<file path="src/rtl/cycle_count_gen.sv">
// rtl/cycle_count_gen.sv - run/stop cycle counter with prescaler, terminal count and optional snapshot channel (macro CYCLE_COUNT_GEN_SNAPSHOT_EN)
module cycle_count_gen #(
  parameter int unsigned        WIDTH     = 32,
  parameter int unsigned        PRESCALE  = 1,
  parameter logic [WIDTH-1:0]   MAX_COUNT = '0
) (
  input  logic             clk,
  input  logic             rst_n,
  input  logic             start,
  input  logic             stop,
  input  logic             clear,
  output logic [WIDTH-1:0] cycle_count,
  output logic             count_chg,
  output logic             wrap,
  output logic             done,
  input  logic             snap_req,
  output logic             snap_valid,
  input  logic             snap_ready,
  output logic [WIDTH-1:0] snap_data,
  output logic             snap_ovr
);

  localparam logic [1:0] ST_IDLE = 2'd0;
  localparam logic [1:0] ST_RUN  = 2'd1;
  localparam logic [1:0] ST_DONE = 2'd2;

  localparam logic [15:0]      PRE_LAST     = 16'(PRESCALE - 1);
  localparam logic [WIDTH-1:0] CNT_ALL_ONES = '1;
  localparam bit               TERMINAL_EN  = (MAX_COUNT != '0);

  logic [1:0]       state_q, state_d;
  logic [15:0]      pre_q, pre_d;
  logic [WIDTH-1:0] cnt_q, cnt_d;
  logic             chg_q, chg_d;
  logic             wrap_q, wrap_d;
  logic             done_q, done_d;
  logic             inc;
  logic [WIDTH-1:0] cnt_inc;

  assign cnt_inc = cnt_q + WIDTH'(1);

  // Next-state: FSM transitions, prescaler tick, increment, then clear overriding everything on the count
  always_comb begin
    state_d = state_q;
    pre_d   = pre_q;
    cnt_d   = cnt_q;
    chg_d   = 1'b0;
    wrap_d  = 1'b0;
    inc     = 1'b0;

    unique case (state_q)
      ST_IDLE: begin
        if (start && !stop) begin
          state_d = ST_RUN;
        end
      end
      ST_RUN: begin
        if (stop) begin
          state_d = ST_IDLE;
          pre_d   = '0;
        end else if (pre_q == PRE_LAST) begin
          pre_d = '0;
          inc   = 1'b1;
        end else begin
          pre_d = pre_q + 16'd1;
        end
      end
      ST_DONE: begin
        state_d = ST_DONE;
      end
      default: begin
        state_d = ST_IDLE;
      end
    endcase

    if (inc) begin
      cnt_d = cnt_inc;
      chg_d = 1'b1;
      if (TERMINAL_EN && (cnt_inc == MAX_COUNT)) begin
        state_d = ST_DONE;
      end
      if (!TERMINAL_EN && (cnt_q == CNT_ALL_ONES)) begin
        wrap_d = 1'b1;
      end
    end

    // clear still lets stop/start steer the FSM, but a terminal hit it cancelled must not reach DONE
    if (clear) begin
      cnt_d  = '0;
      pre_d  = '0;
      chg_d  = (cnt_q != '0);
      wrap_d = 1'b0;
      if (state_q == ST_DONE) begin
        state_d = ST_IDLE;
      end else if (state_d == ST_DONE) begin
        state_d = ST_RUN;
      end
    end

    done_d = (state_d == ST_DONE);
  end

  // Counter state registers with synchronous active-low reset
  always_ff @(posedge clk) begin
    if (!rst_n) begin
      state_q <= ST_IDLE;
      pre_q   <= '0;
      cnt_q   <= '0;
      chg_q   <= 1'b0;
      wrap_q  <= 1'b0;
      done_q  <= 1'b0;
    end else begin
      state_q <= state_d;
      pre_q   <= pre_d;
      cnt_q   <= cnt_d;
      chg_q   <= chg_d;
      wrap_q  <= wrap_d;
      done_q  <= done_d;
    end
  end

  assign cycle_count = cnt_q;
  assign count_chg   = chg_q;
  assign wrap        = wrap_q;
  assign done        = done_q;

`ifdef CYCLE_COUNT_GEN_SNAPSHOT_EN
  logic             snap_valid_q, snap_valid_d;
  logic [WIDTH-1:0] snap_data_q, snap_data_d;
  logic             snap_ovr_q, snap_ovr_d;

  // Snapshot handshake: capture when the slot is free or being drained this cycle, else flag the drop
  always_comb begin
    snap_valid_d = snap_valid_q;
    snap_data_d  = snap_data_q;
    snap_ovr_d   = snap_ovr_q;
    if (snap_valid_q && snap_ready) begin
      snap_valid_d = 1'b0;
    end
    if (snap_req) begin
      if (!snap_valid_q || snap_ready) begin
        snap_valid_d = 1'b1;
        snap_data_d  = cnt_q;
      end else begin
        snap_ovr_d = 1'b1;
      end
    end
  end

  // Snapshot registers; reset drops any pending capture
  always_ff @(posedge clk) begin
    if (!rst_n) begin
      snap_valid_q <= 1'b0;
      snap_data_q  <= '0;
      snap_ovr_q   <= 1'b0;
    end else begin
      snap_valid_q <= snap_valid_d;
      snap_data_q  <= snap_data_d;
      snap_ovr_q   <= snap_ovr_d;
    end
  end

  assign snap_valid = snap_valid_q;
  assign snap_data  = snap_data_q;
  assign snap_ovr   = snap_ovr_q;
`else
  logic snap_unused;
  assign snap_unused = snap_req ^ snap_ready;
  assign snap_valid  = 1'b0;
  assign snap_data   = '0;
  assign snap_ovr    = 1'b0;
`endif

endmodule

</file>
<file path="config.mk">
export PLATFORM = asap7
export DESIGN_NAME = cycle_count_gen
export DESIGN_NICKNAME = d
export VERILOG_FILES = /design/src/rtl/cycle_count_gen.sv
export SDC_FILE = /design/constraint.sdc
export NUM_CORES = 1
export LEC_CHECK = 0
export ABC_AREA = 1
export BUFFER_PORTS_ARGS = -buffer_cell BUFx2_ASAP7_75t_R
export CORE_ASPECT_RATIO = 1.4
export CORE_MARGIN = 2
export CORE_UTILIZATION = 30
export CORNER = TC
export CTS_BUF_LIST = BUFx16f_ASAP7_75t_R
export DETAILED_ROUTE_END_ITERATION = 7
export GPL_ROUTABILITY_DRIVEN = 0
export GPL_TIMING_DRIVEN = 1
export PLACE_DENSITY = 0.54
export SLEW_MARGIN = 0
export SYNTH_ARGS = -nofsm -noshare
export SYNTH_HDL_FRONTEND = slang
export SYNTH_SLANG_ARGS = --single-unit
export TNS_END_PERCENT = 50
</file>
<file path="constraint.sdc">
# times in ps, capacitances in fF
create_clock -name clk -period 720 [get_ports clk]
set_input_delay 108 -clock clk [delete_from_list [all_inputs] [get_ports clk]]
set_output_delay 108 -clock clk [all_outputs]
set_load 0.5 [all_outputs]
</file>
== Word level (Yosys, flattened, before mapping) ==
Cells that the tools add are included.
Word-level totals
  word-level logic and storage cells: 36
  bits in registers: 53
  output and inout port bits: 69
Cells by class
  eq/ne operators: 5
  $add $sub $neg: 2
  mux-type cells: 14
  reduce and logical (&&, ||, !) cells: 7
  bitwise gates (word level): 2
Operator list (number)
  32-bit by 1-bit adder with 32-bit output, second input constant: 1
  32-bit equality test, second input constant: 1
  16-bit 2-to-1 mux: 2
  32-bit nonzero test: 1
  16-bit by 1-bit adder with 16-bit output, second input constant: 1
  16-bit logical NOT: 1
  2-bit 2-to-1 mux: 5
  2-bit equality test, second input constant: 3
  1-bit 2-to-1 mux: 6
  2-bit case mux with 3 select lines: 1
  3-bit OR reduction: 1
  2-bit by 1-bit equality test with 1-bit output, second input constant: 1
  2-bit logical NOT: 1
  1-bit inverter: 2
  2-bit OR reduction: 1
  1-bit logical AND: 1
  1-bit logical NOT: 1

== Logic depth before layout (Yosys ltp) ==
Gate-level depths: netlist (run 1).
  depth in word-level cells: 9
  mapped depth: 10
  depth with buffers taken out: 9

== Worst setup path before layout (run 1) ==
Ideal clock, no wire load.
  path type: input port to flip-flop
  from: input stop
  to: register cnt_q[25] (netlist: cycle_count[25])
  slack: 428.2 ps
  data arrival time: 271.4 ps
  stages: 8
  path buffers: 1
  cell sequence: INVx1 > NAND2x2 > INVx4 > BUFx12f > NAND2x2 > OR3x1 > AND2x2 > NOR2x2
Between the ends
  word-level cells in the longest chain between the ends: 2
RTL lines
  start, declared: RTL line 10  | input logic stop,
  1-bit 2-to-1 mux: RTL line 58  | if (stop) begin
  1-bit 2-to-1 mux: RTL line 51  | unique case (state_q)
  end signal, assigned: RTL line 115  | cnt_q <= cnt_d;
  end, declared: RTL line 33  | logic [WIDTH-1:0] cnt_q, cnt_d;
Every way passes these cells.
A chain may end at the register's enable or synchronous reset.

== Worst setup path after layout (run 1) ==
  from: input clear
  to: register wrap_q (netlist: wrap)
Between the ends
  word-level cells in the longest chain between the ends: 1
RTL lines
  start, declared: RTL line 11  | input logic clear,
  3-bit OR reduction (no source line)
  end signal, assigned: RTL line 117  | wrap_q <= wrap_d;
  end, declared: RTL line 35  | logic wrap_q, wrap_d;
Every way passes these cells.

==> results.py, run 1 <==
metrics = {
    "cells_and_area": {
        "finalInstanceArea_um2": 60.7,
        "drive_gt1_share_pct": 23.7,
        "nNetsFinal": 512,
        "diodes": 0,
        "seqCellArea_um2": 15.2,
        "fillerInstances": 905,
        "syn_to_final_growth_pct": 11.8,
        "multiInputGateArea_um2": 32.3,
    },
    "synth": {
        "syn_avg_cell_area_um2": 0.116,
        "ys_top_cells_by_count": "INVx1 (67), NOR2x1 (63), DFFHQNx1 (52), NAND2x1 (52), BUFx2 (41)",
        "synth_flop_cell": "DFFHQNx1",
        "syn_inst": 469,
        "ys_seq_elements": 52,
        "yosys.area.top_type": "DFFHQNx1",
        "netlist_area_um2": 54.3,
        "ys_types": 39,
        "yosys_warnings": 1,
        "yosysMostFrequentCell": "INVx1",
        "synth_top_area_share_pct": 27.9,
        "synthArstFlopShare_pct": 0,
        "synth-seq-area-share_pct": 27.9,
        "ys_top_cells_by_area": "DFFHQNx1 (28%), NOR2x1 (10%), NAND2x1 (8.4%)",
    },
    "timing": {
        "fin_crit_sh_pct": 54.4,
        "setup_viol": 0,
        "fin_tns_setup_ps": 0,
        "tightest_slew_ps": 152,
        "holdWs_ps": 66.4,
        "hold_viol": 0,
        "maxSlewViolCount": 0,
        "clock.fmax_mhz": 2550,
        "rsz0062_at_grt": "no",
        "max-slew-margin-rel_pct": 52.3,
        "skew_ps": 3.78,
        "timing.final.crit_period_ps": 392,
    },
    "clock_tree": {
        "cts_tree": "done",
        "cts_made_buffers": 5,
        "cts-resized-gates": 0,
        "clock_latency_ps": 43,
        "cts_setup_buffers": 0,
        "path_clk_slew_ps": 12,
        "cts_hold_buf": 0,
        "clock_sinks": 52,
        "cts_buffer_depth": 2,
        "cts-root-buf": "BUFx16f",
        "htreeDepth": 2,
    },
    "worst_hold_path": {
        "hold_path_class": "flop to flop",
        "worstHoldStart": "cycle_count[10]",
        "min_to": "cycle_count[10]",
        "whs_path_depth": 1,
    },
    "power_and_ir_drop": {
        "power_leakage_nw": 51.6,
        "ir_worst_vdd_v": 0.00155,
        "p_total_w": 0.000190,
        "power.density_nw_per_um2": 3120,
    },
    "critical_path": {
        "r2r-start": "state_q[1]",
        "critical_path_class": "input port to flop",
        "critPathLaunchType": "input port",
        "critPathArrivalTime_ps": 420,
        "rrSetupSlack_ps": 387,
        "worstSetupEndpointType": "flop",
        "r2r_cells": 9,
        "critPathRequiredTime_ps": 748,
        "r2r_end": "cycle_count[28]",
        "cp_max_fo": 29,
    },
    "detailed_routing": {
        "wirelength_um": 1210,
        "drc_errors": 0,
        "first_iter_violations": 88,
        "viasPerCell": 5.91,
        "dr.pass1.iters": 4,
        "ant_nets": 0,
        "wl_per_cell_um": 1.94,
        "num_vias": 3679,
    },
    "placed_design": {
        "placedInstanceArea_um2": 58.6,
        "hpwlAfterDp_um": 990,
        "port_buffers": 39,
    },
    "floorplanning": {
        "die_area_um2": 306,
        "die_x_um": 15.4,
        "initial_utilization_pct": 30.7,
        "fp.dieH_um": 19.9,
        "core-area_um2": 177,
        "ios": 76,
        "core.rowCount": 58,
    },
    "global_routing": {
        "grt_pass1_vias": 3603,
        "grt_max_degree": 30,
        "overflow": 0,
        "grt_pass1_wl_um": 1870,
        "grtUsageTotal_pct": 4.83,
    },
    "job": {
        "drv_cap": 0,
    },
    "outcome": {
        "status": "finished, final reports clean",
    },
}
==> critical path, cell delays in order <==
cell and delay [ps]:
BUFx2 19, INVx1 9, AND2x2 80, INVx1 70, BUFx3 58, OR5x1 53
NOR2x1 13
==> area by class of cell <==
cell class | count | area share [%]
repair buffers | 40 | 4.83
tie cells | 34 | 2.45
clock inverters | 2 | 0.216
inverters | 72 | 5.46
well taps | 116 | 5.58
multi-input cells | 300 | 53.3
flip-flops and latches | 52 | 25.0
clock buffers | 6 | 3.17
==> state kept, by name, indices dropped and copies added (netlist names) <==
register	cells
cycle_count	32
pre_q	16
state_q	2
wrap	1
count_chg	1
==> through the flow <==
| stage | cells | utilization, % | setup slack [ps] |
|---|---|---|---|
| final | 622 | 34.3 | 328 |
| after CTS | 622 | 34.3 | 328 |
| after detailed placement | 614 | 33.2 | 277 |
| after floorplan | 502 | - | 428 |
| after global routing | 622 | 34.3 | 314 |
| after global placement | 614 | 33.2 | 279 |
==> worst max path at each step <==
stage,end,slack (ps),depth (start not counted),startpoint
floorplan,cycle_count[25],428,8,stop
global placement,wrap,279,7,clear
detailed placement,wrap,277,7,clear
CTS,wrap,328,7,clear
global route,wrap,314,7,clear
finish,wrap,328,7,clear
==> where the power goes <==
part	switching, W	internal [W]
logic	0.00000667	0.00000262
registers	0.000000202	0.0000864
clock network	0.0000351	0.0000584
total	0.0000420	0.000147
==> layout by cell type, fill, tap and decap left out <==
cell type	n
DFFHQNx1	52
OR4x1	5
AND3x1	14
OAI21x1	19
OR3x1	4
NAND3x1	11
AOI21x1	17
OA21x2	21
OR2x2	1
AND5x1	2
BUFx16f	6
NAND2x2	5
BUFx2	39
BUFx3	1
AOI22x1	3
INVx3	2
INVx1	67
OAI22x1	2
AOI211x1	3
OA22x2	1
AND4x1	13
OR5x1	1
INVx5	1
AND2x4	1
NAND2x1	52
INVx4	1
NOR3x2	1
AO21x1	11
NOR2x2	7
AO22x1	2
XOR2x2	2
OA211x2	4
AND2x2	20
NOR3x1	10
NOR2x1	63
NAND3x2	4
AOI221x1	1
INVx2	3
TIELOx1	34
==> metal layers <==
layer	part of all wire [%]	track usage (%)	vias to the layer above	routed length, um
M7	0	0	-	0
M6	0	0	0	0
M5	4.5	1.48	0	54
M4	6.0	1.56	52	72
M3	56	11.5	118	675
M2	33	8.57	1997	404
M1	-	-	1512	-
==> kinds of logic after synthesis <==
logic type,after synthesis,share of synthesized area (%)
buffers and inverters,116,12.4
DFF,52,27.9
xor gates and xnor gates,2,0.591
and+or+nand+nor,214,41.2
other,1,0.0806
AOI/OAI and AO/OA,84,17.8
(Power assumes the default switching activity.)
==> inputs of run 2 (changes only) <==
Settings changed: PLACE_DENSITY 0.54 to 0.56.
Clock period 720 ps to 338 ps, I/O delays scaled along.
==> run 2 against run 1 <==
Final area up 0.91%. Clock power up 89%. Global-route usage about the same. Combinational power up 130%. Via count up 2.2%. Core utilization up 0.31 points. Non-clock buffer count up 8. Critical path type is now flop to flop. Hold slack worse by 35 ps. First-iteration DRC count up 24%. Count of clock-buffer cells in the layout down 1. Highest routed layer unchanged. Power up 100%.
==> results.py, run 2 (synthesis results as in run 1) <==
metrics = {
    "timing": {
        "tightest_slew_ps": 88.2,
        "fin_crit_sh_pct": 89.9,
        "skew_ps": 3.57,
        "fin_tns_setup_ps": 0,
        "max-slew-margin-rel_pct": 72.4,
        "clock.fmax_mhz": 3290,
        "rsz0062_at_grt": "no",
        "timing.final.crit_period_ps": 304,
        "hold_viol": 0,
        "maxSlewViolCount": 0,
        "setup_viol": 0,
    },
    "cells_and_area": {
        "nNetsFinal": 520,
        "fillerInstances": 892,
        "syn_to_final_growth_pct": 12.8,
        "drive_gt1_share_pct": 24.9,
        "largest_reg_flops": 32,
        "diodes": 0,
        "layout_commonest_cell": "INVx1",
        "multiInputGateArea_um2": 32.3,
        "seqCellArea_um2": 15.2,
        "layout_common_cells": "INVx1 (67), NOR2x1 (63), NAND2x1 (52), DFFHQNx1 (52), BUFx2 (39)",
    },
    "floorplanning": {
        "initial_utilization_pct": 30.7,
        "ios": 76,
        "die_area_um2": 306,
        "core.rowCount": 58,
        "core-area_um2": 177,
        "die_x_um": 15.4,
        "fp.dieH_um": 19.9,
    },
    "global_routing": {
        "grtUsageTotal_pct": 4.84,
        "grt_pass1_wl_um": 1880,
        "overflow": 0,
        "grt_max_degree": 22,
        "grt_pass1_vias": 3750,
    },
    "detailed_routing": {
        "wl_per_cell_um": 1.92,
        "first_iter_violations": 109,
        "dr.pass1.iters": 2,
        "viasPerCell": 5.97,
        "drc_errors": 0,
        "ant_nets": 0,
        "num_vias": 3759,
        "wirelength_um": 1210,
    },
    "critical_path": {
        "crit_path_max_incr_delay_ps": 68,
        "cp_cell_sequence": "NOR2x2, NAND2x1, NOR2x1, NAND2x1, NOR2x1, XOR2x2, NAND2x1, AOI21x1",
        "path_common_cell": "NAND2x1",
        "cp_max_fo": 6,
        "crit_family": "simple AND/OR/NAND/NOR gates",
        "critPathRequiredTime_ps": 365,
        "rrSetupSlack_ps": 34,
        "cp_slowest_cell": "DFFHQNx1",
        "critPathArrivalTime_ps": 331,
        "crit_buf_inv": 0,
        "worstSetupEndpointType": "flop",
        "critical_path_class": "flop to flop",
        "critPathLaunchType": "flop",
    },
    "placed_design": {
        "hpwlAfterDp_um": 997,
        "port_buffers": 39,
    },
    "clock_tree": {
        "path_clk_slew_ps": 13,
        "cts-resized-gates": 0,
        "clock_latency_ps": 43,
        "cts_setup_buffers": 0,
        "htreeDepth": 2,
        "clock_sinks": 52,
        "cts-root-buf": "BUFx16f",
        "cts_tree": "done",
        "cts_made_buffers": 5,
        "cts_buffer_depth": 2,
        "cts_hold_buf": 0,
    },
    "power_and_ir_drop": {
        "power.density_nw_per_um2": 6250,
        "ir_worst_vdd_v": 0.00308,
        "power_leakage_nw": 52.9,
        "p_total_w": 0.000383,
    },
    "worst_hold_path": {
        "hold_path_class": "input port to flop",
    },
    "job": {
        "drv_cap": 0,
    },
    "outcome": {
        "status": "finished, final reports clean",
    },
}
[run 2: cell types whose count changed in the layout (fill, tap and decap cells not counted)]
cell	previous run	this run
BUFx3	1	7
BUFx6f	0	2
BUFx16f	6	5
INVx2	3	4
[run 2: layout make-up]
| cell class | count | area share, % |
|---|---|---|
| multi-input combinational | 300 | 52.8 |
| sequential | 52 | 24.8 |
| timing repair buffer | 48 | 6.12 |
| tap | 116 | 5.53 |
| inverter | 72 | 5.41 |
| clock buffer | 5 | 2.62 |
| tie | 34 | 2.43 |
| clock inverter | 3 | 0.310 |
[run 2: final timing paths]
kind              startpoint         endpoint  cells past startpoint
max           cycle_count[0]  cycle_count[16]                      8
min                    rst_n        count_chg                      3
max reg2reg   cycle_count[0]  cycle_count[16]                      8
min reg2reg  cycle_count[10]  cycle_count[10]                      1
[run 2: worst register-to-register path, stage by stage (launching register included)]
cell and delay (ps):
DFFHQNx1 68, NOR2x2 31, NAND2x1 28, NOR2x1 41, NAND2x1 44, NOR2x1 19, XOR2x2 36, NAND2x1 11
AOI21x1 13
[run 2: where the power goes]
group | switching (W) | internal [W] | leakage [nW]
clock network | 0.0000720 | 0.000105 | 2.74
registers | 0.000000432 | 0.000184 | 11.4
logic | 0.0000145 | 0.00000646 | 38.8
[run 2: metrics by stage]
| stage | setup WS (ps) | instances | hold slack (ps) | area [um^2] | util, % |
|---|---|---|---|---|---|
| final | 34.2 | 630 | 31.8 | 61.2 | 34.6 |
| after global routing | 22.5 | 630 | 32.4 | 61.2 | 34.6 |
| after CTS | 33.7 | 630 | 31.4 | 61.2 | 34.6 |
| after detailed placement | 32.0 | 622 | 66.3 | 59.4 | 33.6 |
| after global placement | 37.2 | 622 | 65.4 | 59.4 | 33.6 |
| after floorplan | 52.4 | 502 | 51.6 | 55.7 | - |
[run 2: layer usage]
metal  wire [um]  track usage (%)
M5            56             1.42
M2           419             8.74
M7             0                0
M4            66             1.28
M3           666             11.6
M6             0                0
==> inputs of run 3 (changes only) <==
Settings changed: CORE_ASPECT_RATIO 1.4 to default.
==> run 3 against run 2 <==
Final area decreased by 1.0%. Global-route usage is 0.12 points lower. Critical path depth is the same. Power down 0.58%. Largest cell class unchanged.
==> results.py, run 3 (synthesis results as in run 1) <==
metrics = {
    "outcome": {
        "status": "finished, final reports clean",
    },
    "placed_design": {
        "hpwlAfterDp_um": 952,
        "port_buffers": 39,
        "place_ws_ps": 33.2,
    },
    "clock_tree": {
        "cts-resized-gates": 0,
        "cts_setup_buffers": 0,
        "clock_sinks": 52,
        "cts_hold_buf": 0,
        "path_clk_slew_ps": 12,
        "cts_buffer_depth": 2,
        "cts_tree": "done",
        "cts-root-buf": "BUFx16f",
        "clock_latency_ps": 41,
        "htreeDepth": 2,
        "cts_made_buffers": 5,
    },
    "detailed_routing": {
        "wirelength_um": 1170,
        "num_vias": 3681,
        "ant_nets": 0,
        "first_iter_violations": 41,
        "wl_per_cell_um": 1.92,
        "viasPerCell": 6.01,
        "dr.pass1.iters": 2,
        "drc_errors": 0,
    },
    "timing": {
        "fin_crit_sh_pct": 88.7,
        "maxSlewViolCount": 0,
        "setup_slack_ps": 38.4,
        "holdWs_ps": 32.2,
        "skew_ps": 2.58,
        "rsz0062_at_grt": "no",
        "timing.final.crit_period_ps": 300,
        "clock.fmax_mhz": 3340,
        "fin_tns_setup_ps": 0,
        "hold_viol": 0,
        "max-slew-margin-rel_pct": 68.7,
        "setup_viol": 0,
        "tightest_slew_ps": 100,
    },
    "cells_and_area": {
        "syn_to_final_growth_pct": 11.6,
        "layout_common_cells": "INVx1 (69), NOR2x1 (63), NAND2x1 (52), DFFHQNx1 (52), BUFx2 (39)",
        "largest_reg_flops": 32,
        "diodes": 0,
        "drive_gt1_share_pct": 24.5,
        "layout_commonest_cell": "INVx1",
        "nNetsFinal": 520,
    },
    "floorplanning": {
        "fp.dieH_um": 17.5,
        "core.rowCount": 49,
        "initial_utilization_pct": 30.6,
        "die_area_um2": 305,
        "core-area_um2": 177,
        "ios": 76,
        "die_x_um": 17.5,
    },
    "critical_path": {
        "critical_path_class": "flop to flop",
        "worstSetupEndpointType": "flop",
        "cp_max_fo": 6,
        "critPathLaunchType": "flop",
        "critPathArrivalTime_ps": 329,
        "critPathRequiredTime_ps": 367,
    },
    "global_routing": {
        "grt_pass1_wl_um": 1840,
        "grtUsageTotal_pct": 4.72,
        "overflow": 0,
        "grt_pass1_vias": 3553,
        "grt_max_degree": 29,
    },
    "job": {
        "drv_cap": 0,
    },
    "power_and_ir_drop": {
        "ir_worst_vdd_v": 0.00260,
        "power.density_nw_per_um2": 6280,
        "power_leakage_nw": 52.7,
    },
    "worst_hold_path": {
        "hold_path_class": "input port to flop",
    },
}
[run 3: changes by cell type in the layout (fill, tap and decap cells not counted)]
cell	previous run	this run
BUFx3	7	8
INVx3	2	1
INVx2	4	3
INVx1	67	69
BUFx6f	2	1
[run 3: final cells by class]
cell class / instances / area, um^2
clock buffer: 5 / 1.60
clock inverter: 3 / 0.146
fill: 922 / 117
inverter: 72 / 3.31
multi-input combinational: 300 / 32.3
sequential: 52 / 15.2
tap: 98 / 2.86
tie: 34 / 1.49
timing repair buffer: 48 / 3.69
[run 3: where the power goes]
part,internal [W],switching (W),total (W)
sequential,0.000184,0.000000416,0.000185
clock,0.000104,0.0000707,0.000175
combinational,0.00000634,0.0000143,0.0000207
[run 3: path summary, 6_finish.rpt]
check                           depth (start not counted)  slack, ps         endpoint             from
worst max-delay path                                    8         38  cycle_count[28]   cycle_count[0]
worst min-delay path                                    3         32        count_chg            rst_n
worst max register to register                          8         38  cycle_count[28]   cycle_count[0]
worst min register to register                          1         66  cycle_count[19]  cycle_count[19]
[run 3: stage by stage]
stage	cells	instance area, um^2	util (%)	power [W]
5_1_grt	612	60.6	34.2	0.000390
4_1_cts	612	60.6	34.2	0.000382
3_5_place_dp	604	58.8	33.2	0.000210
3_3_place_gp	604	58.8	33.2	0.000210
2_1_floorplan	502	55.7	-	0.000213
6_report	612	60.6	34.2	0.000380
[run 3: layer usage]
metal,GRT usage [%],routed length [um],vias up
M7,0,0,-
M6,0,0,0
M5,1.22,41,0
M4,1.41,75,47
M3,9.95,594,147
M2,10.2,461,1958
M1,-,-,1529
[run 3: critical path, stage by stage, from the launching register on]
cell      delay, ps
DFFHQNx1         67
NOR2x2           30
NAND2x1          26
NOR2x1           41
NAND2x1          34
NOR2x2           30
NAND3x2          24
OAI21x1          18
NOR2x2           13
